===== src/rtl/aes_pkg.sv =====
// Shared AES datapath widths and block/word types for the serializer and deserializer.
package aes_pkg;
  localparam int AES_BLOCK_W = 128;
  localparam int AES_WORD_W  = 32;
  localparam int AES_WORDS   = 4;

  typedef logic [AES_BLOCK_W-1:0] aes_block_t;
  typedef logic [AES_WORD_W-1:0]  aes_word_t;
endpackage


===== src/rtl/shift_register_128to32.sv =====
// 128-to-32 serializer: takes one AES block on a valid/ready input and emits
// four 32-bit words MSB first, reloading on the last handshake for zero bubbles.
module shift_register_128to32
  import aes_pkg::*;
#(
  parameter int WORD_W    = AES_WORD_W,
  parameter int NUM_WORDS = AES_WORDS
) (
  input  logic                        clk,
  input  logic                        reset_n,
  input  logic                        abort,
  input  logic [WORD_W*NUM_WORDS-1:0] in_data,
  input  logic                        in_valid,
  output logic                        in_ready,
  output logic [WORD_W-1:0]           out_data,
  output logic                        out_valid,
  input  logic                        out_ready,
  output logic                        out_last,
  output logic                        busy
);
  localparam int BLK_W = WORD_W * NUM_WORDS;
  localparam int CNT_W = (NUM_WORDS > 1) ? $clog2(NUM_WORDS) : 1;
  localparam logic [CNT_W-1:0] LAST_CNT = CNT_W'(NUM_WORDS - 1);

  logic [BLK_W-1:0] shift_q, shift_d;
  logic [CNT_W-1:0] cnt_q, cnt_d;
  logic             busy_q, busy_d;
  logic             out_hs, last_hs, in_hs;

  assign out_data  = shift_q[BLK_W-1 -: WORD_W];
  assign out_valid = busy_q;
  assign busy      = busy_q;
  assign out_last  = busy_q && (cnt_q == LAST_CNT);

  assign out_hs  = out_valid && out_ready;
  assign last_hs = out_hs && out_last;
  // Combinational ready lets the next block load on the final word's handshake.
  assign in_ready = !abort && (!busy_q || last_hs);
  assign in_hs    = in_valid && in_ready;

  always_comb begin
    shift_d = shift_q;
    cnt_d   = cnt_q;
    busy_d  = busy_q;
    if (abort) begin
      shift_d = '0;
      cnt_d   = '0;
      busy_d  = 1'b0;
    end else if (in_hs) begin
      shift_d = in_data;
      cnt_d   = '0;
      busy_d  = 1'b1;
    end else if (last_hs) begin
      shift_d = '0;
      cnt_d   = '0;
      busy_d  = 1'b0;
    end else if (out_hs) begin
      shift_d = {shift_q[BLK_W-WORD_W-1:0], {WORD_W{1'b0}}};
      cnt_d   = cnt_q + 1'b1;
    end
  end

  always_ff @(posedge clk or negedge reset_n) begin
    if (!reset_n) begin
      shift_q <= '0;
      cnt_q   <= '0;
      busy_q  <= 1'b0;
    end else begin
      shift_q <= shift_d;
      cnt_q   <= cnt_d;
      busy_q  <= busy_d;
    end
  end
endmodule


===== config.mk =====
export PLATFORM = asap7
export DESIGN_NAME = shift_register_128to32
export DESIGN_NICKNAME = d
export VERILOG_FILES = /design/src/rtl/aes_pkg.sv /design/src/rtl/shift_register_128to32.sv
export SDC_FILE = /design/constraint.sdc
export NUM_CORES = 1
export LEC_CHECK = 0
export ABC_CLOCK_PERIOD_IN_PS = 690
export CORE_ASPECT_RATIO = 0.6
export CORE_MARGIN = 3
export CORE_UTILIZATION = 43
export CORNER = TC
export DETAILED_ROUTE_END_ITERATION = 16
export DONT_BUFFER_PORTS = 1
export HOLD_SLACK_MARGIN = 5.0
export PLACE_DENSITY_LB_ADDON = 0.12
export SLEW_MARGIN = 20
export SYNTH_ARGS = -nofsm -noshare
export SYNTH_HDL_FRONTEND = slang
export SYNTH_SLANG_ARGS = --single-unit

===== constraint.sdc =====
# times in ps, capacitances in fF
create_clock -name clk -period 690 [get_ports clk]
set_clock_uncertainty 20 [all_clocks]
set_input_delay 103.5 -clock clk [delete_from_list [all_inputs] [get_ports clk]]
set_output_delay 103.5 -clock clk [all_outputs]
set_load 1 [all_outputs]

==> flow_summary.ini, run 1 <==
[cells_and_area]
syn2layout_area_growth_pct = 8.89
multi_input_area_um2 = 38.4
register_area_um2 = 49.7
n_antenna_cell = 0
n_fill_cell = 1168
nets = 931
drive_above_1_share_pct = 15.0

[min_path]
whs_path_depth = 2
hp-class = in2reg
holdPathEnd = cnt_q[1]$_DFFE_PN0P_
hp-start = in_valid

[clock_network]
post-cts-setup-buffers = 0
cts_root_buffer = BUFx4
clk_path_buf_depth = 2
hold_buffers = 34
insertion_delay_ps = 85
cts_tree = built
cts.sinks = 131
cts_buffers = 17
h-tree-depth = 4
path_clk_slew_ps = 15

[floorplan]
die_w_um = 25.9
die_area_um2 = 466
dieHeight_um = 18.0
io_pins = 169
core-area_um2 = 231
placementRows = 43
start_util_pct = 44.5

[detailed_routing]
viasPerCell = 8.36
dr.pass1.iters = 4
drtIter0Drc = 306
vias = 7501
wirelength_mm = 2.87
wl_per_cell_um = 3.19
post-route-drc-count = 0
postRouteAntennaNets = 0

[place]
gp_congestion = 0.540
dp_hpwl_mm = 2.01
io_buffer_count = 0

[critical_path]
path_max_fanout = 33
cp-start-kind = flop
rrSetupSlack_ps = 278
r2r-start = busy$_DFFE_PN0P_
crit_type = reg2out
required_ps = 567
arrival_ps = 339
worstReg2RegEnd = shift_q[94]$_DFFE_PN0P_
ff2ff_path_depth = 5
worst_setup_path_end_kind = primary output

[flow_run]
cap_violations = 0

[yosys]
synth_top_cell_area_share_pct = 48.4
ys_types = 24
synthTopCellsByArea = DFFASRHQNx1 48%, AND4x1 9.5%, AO221x1 9.5%, AND3x1 8.3%, BUFx2 7.7%
async_flop_share_pct = 100
yosys_warnings = 1
synth_area_um2 = 103
postSynthAreaPerCell_um2 = 0.143
ys.flop_type = DFFASRHQNx1
synth_seq_cells = 131
synth_area_leader_cell = DFFASRHQNx1
yosysSeqAreaShare_pct = 48.4
synth_common_cells = 131 x DFFASRHQNx1, 131 x INVx1, 109 x BUFx2
syn_inst = 718

[global_route]
grt_pass1_wl_mm = 4.09
grt_usage_pct = 7.15
grt_max_degree = 133
grt_overflow_total = 0
grt_pass1_vias = 6533

[sta]
finalMaxSlewViolations = 0
fmax_mhz = 2160
fin_crit_ps = 462
finalSetupViolCount = 0
fin_tns_setup_ps = 0
rsz0062_at_grt = false
finalHoldViolations = 0
relSlewSlack_pct = 11.2
tightestPinTransition_ps = 284
fin_crit_sh_pct = 67.0

[status]
outcome = finished clean

[power_and_ir_drop]
powerDensity_nw_per_um2 = 4380
finalPower_uw = 490
ir_worst_vdd_mv = 1.65
p_leak_uw = 0.0682
## sequential cells by signal, indices dropped and copies added, names as in the netlist
| register | cells |
|---|---|
| busy | 1 |
| shift_q | 128 |
| cnt_q | 2 |
## metal layers
layer / vias to the layer above / track usage [%] / wire, um
M7: - / 0 / 0
M6: 2 / 0 / 0
M5: 4 / 4.43 / 280
M4: 147 / 4.87 / 414
M3: 546 / 10.5 / 1060
M2: 4172 / 16.1 / 1110
M1: 2630 / - / -
## power by group
group | switching (uW) | internal [uW] | total [uW] | leakage, uW
combinational | 54.1 | 29.3 | 83.4 | 0.0409
sequential | 4.83 | 168 | 173 | 0.0199
clock | 91.5 | 141 | 233 | 0.00741
total | 150 | 339 | 490 | 0.0682
## cell families (layout without fill, tap and decap cells)
kind of cell,after synthesis,after routing,share of synthesized area [%]
compound gates,134,134,18.4
xor+xnor,1,1,0.156
buf+inv,247,210,14.2
flops,131,131,48.4
other cells,1,131,0.0426
simple gates,204,204,18.8
## critical path, cell delays in order, from the launching register on
cell and delay (ps):
DFFASRHQNx1 73, NOR2x1 25, AO21x2 66, AND2x2 79
## layout by cell type (no fill, tap or decap), drive strengths merged
cell type,count
TIEHI,131
DFFASRHQN,131
NOR2,1
AO21,1
AND3,97
XNOR2,1
AO221,96
NOR3,1
AO32,32
AND4,96
BUF,72
OR3,3
OR2,1
AO31,1
OA21,3
AOI21,1
AND2,5
INV,138
## through the flow
step	area [um2]	std cells	hold WS (ps)	setup WS, ps	utilization [%]
final	112	897	14.2	228	48.4
after global routing	112	897	9.76	210	48.4
after CTS	111	892	6.16	226	48.0
after detailed placement	103	826	47.8	276	44.6
after global placement	103	826	47.6	279	44.6
after floorplan	108	848	46.3	372	-
## worst max path at each step
stage | depth (start not counted) | from | to
floorplan | 3 | out_ready | in_ready
global placement | 5 | in_valid | shift_q[94]$_DFFE_PN0P_
detailed placement | 5 | in_valid | shift_q[126]$_DFFE_PN0P_
CTS | 3 | cnt_q[0]$_DFFE_PN0P_ | in_ready
global route | 3 | cnt_q[0]$_DFFE_PN0P_ | in_ready
finish | 3 | cnt_q[0]$_DFFE_PN0P_ | in_ready
## cell type report
class / instances / area share, %
clock buffers: 26 / 4.23
clock inverters: 6 / 0.431
inverters: 132 / 5.22
multi-input cells: 339 / 34.4
flip-flops and latches: 131 / 44.4
well taps: 86 / 2.24
tie cells: 131 / 5.13
repair buffers: 46 / 3.94
No activity file was read; power rests on OpenSTA's default activity.
==> inputs of run 2 (changes only) <==
Settings changed: ABC_CLOCK_PERIOD_IN_PS 690 to 380.
Clock period 690 ps to 380 ps, I/O delays scaled along.
==> run 2 against run 1 <==
Net effect:
- the run now ends with hold timing unresolved
- sequential power is 82% higher
- register-to-register slack lost 260 ps
- combinational power rose to 2.5 times the previous value
- die area stayed put
- worst hold slack got worse by 20 ps
- routed wire length is 8.6% higher
- via count up 20%
- power up 100%
- non-clock buffer count grew 349
- clock power is 94% higher
- global-route usage is 0.28 points higher
- critical endpoint is now shift_q[71]$_DFFE_PN0P_
==> flow_summary.ini, run 2 (same netlist as run 1, synthesis figures left out) <==
[power_and_ir_drop]
switchingPower_uw = 286
p_int_uw = 691
p_sw_share_pct = 29.3
powerDensity_nw_per_um2 = 7110
finalPower_uw = 977
ir_worst_vdd_mv = 3.77
p_leak_uw = 0.101
combPwrFrac_pct = 21.6
p_clk_share_pct = 46.2
p_seq_share_pct = 32.2

[detailed_routing]
wl_m2_mm = 1.13
postRouteAntennaNets = 0
post-route-drc-count = 0
wl_per_cell_um = 2.50
wl_m4_um = 447
vias = 9029
viasPerCell = 7.25
drtIter0Drc = 331
wirelength_mm = 3.11
wl_m3_mm = 1.30
dr.pass1.iters = 4

[place]
place_inst = 831
dp_hpwl_mm = 2.00
gp_congestion = 0.548
io_buffer_count = 0
dpl_worst_slack_ps = 63.0

[clock_network]
post-cts-setup-buffers = 0
insertion_delay_ps = 85
h-tree-depth = 4
cts.sinks = 131
cts_buffers = 17
cts_tree = built
path_clk_slew_ps = 14
clk_path_buf_depth = 2
cts_root_buffer = BUFx4

[min_path]
hp-class = in2reg

[critical_path]
cp-start-kind = flop
crit_type = reg2reg
path_max_fanout = 96
worst_setup_path_end_kind = flop
arrival_ps = 406
required_ps = 425

[cells_and_area]
drive_above_1_share_pct = 40.6
fin_util_pct = 59.6
top_register = shift_q
nets = 1280
layout_commonest_cell = BUFx2
fin_cells = 1246
largest_reg_flops = 128
n_fill_cell = 1206
n_antenna_cell = 0
syn2layout_area_growth_pct = 33.9
mostFrequentLayoutCells = 383 x BUFx2, 131 x DFFASRHQNx1, 131 x TIEHIx1, 130 x INVx1, 97 x AND3x1

[global_route]
grt_pass1_vias = 7183
grt_pass1_wl_mm = 4.32
grt_max_degree = 133
grt_usage_pct = 7.44
grt_overflow_total = 0

[sta]
fin_crit_ps = 362
whs_ps = -5.35
setup_ws_ps = 18.4
rsz0062_at_grt = false
fmax_mhz = 2770
finalMaxSlewViolations = 0
fin_tns_setup_ps = 0
finalHoldViolations = 4
finalSetupViolCount = 0
fin_crit_sh_pct = 95.2
tightestPinTransition_ps = 246
relSlewSlack_pct = 23.1

[floorplan]
core-area_um2 = 231
placementRows = 43
dieHeight_um = 18.0
io_pins = 169
die_area_um2 = 466
start_util_pct = 44.5
die_w_um = 25.9

[flow_run]
cap_violations = 0

[status]
violations = hold timing
outcome = complete, but fails checks
run 2: changes by cell type in the layout (fill, tap and decap cells not counted), moves of 2 or more:
cell	before	now
BUFx6f	2	6
BUFx24	2	0
BUFx10	19	23
BUFx2	39	383
INVx3	4	1
INVx4	2	4
run 2: worst paths after layout:
check                      cells after the start                    start                        to  slack (ps)
min in group asynchronous                      4                  reset_n   shift_q[45]$_DFFE_PN0P_          10
max reg2reg                                    6         busy$_DFFE_PN0P_   shift_q[71]$_DFFE_PN0P_          18
max in group asynchronous                      5                  reset_n  shift_q[125]$_DFFE_PN0P_         227
min reg2reg                                    2  shift_q[63]$_DFFE_PN0P_   shift_q[63]$_DFFE_PN0P_          56
max                                            6         busy$_DFFE_PN0P_   shift_q[71]$_DFFE_PN0P_          18
min                                            3              in_data[15]   shift_q[15]$_DFFE_PN0P_          -5
run 2: layout make-up:
class                   instances  area [um2]  share of cell area [%]
clock inverters                 4       0.335                   0.244
clock buffers                  28        5.26                    3.83
tie cells                     131        5.73                    4.17
flip-flops and latches        131        49.7                    36.1
inverters                     132        5.83                    4.24
repair buffers                395        29.6                    21.6
multi-input cells             339        38.5                    28.0
well taps                      86        2.51                    1.82
run 2: per-stage QoR:
stage	hold slack (ps)	instance area (um2)
after detailed placement	21.3	104
after global routing	-9.47	137
final	-5.35	137
after floorplan	15.8	108
after global placement	21.8	104
after CTS	-30.5	122
run 2: power by group through the flow:
stage                     Sequential, uW  Combinational (uW)  Clock [uW]
after floorplan                      320                 136           0
after detailed placement             321                 131           0
after global placement               320                 129           0
after global routing                 316                 223         467
final                                315                 211         451
after CTS                            315                 172         455
run 2: layer usage:
layer	vias to the layer above	global-route usage (%)	share of wire, %
M6	0	0	0
M7	-	0	0
M4	155	4.30	14
M1	3328	-	-
M2	4831	16.9	36
M3	715	11.8	42
M5	0	4.11	7.3
run 2: repair_timing:
action / CTS / global route
hold buffers: 175 / 208
hold endpoints to repair: 262 / 97
setup endpoints to repair: 1 / 0
run 2: critical path, cell delays in order, from the launching register on:
cell and delay, ps:
DFFASRHQNx1 70, INVx2 27, AND2x2 32, NOR3x1 19, BUFx6f 32, AO221x2 62, BUFx2 19
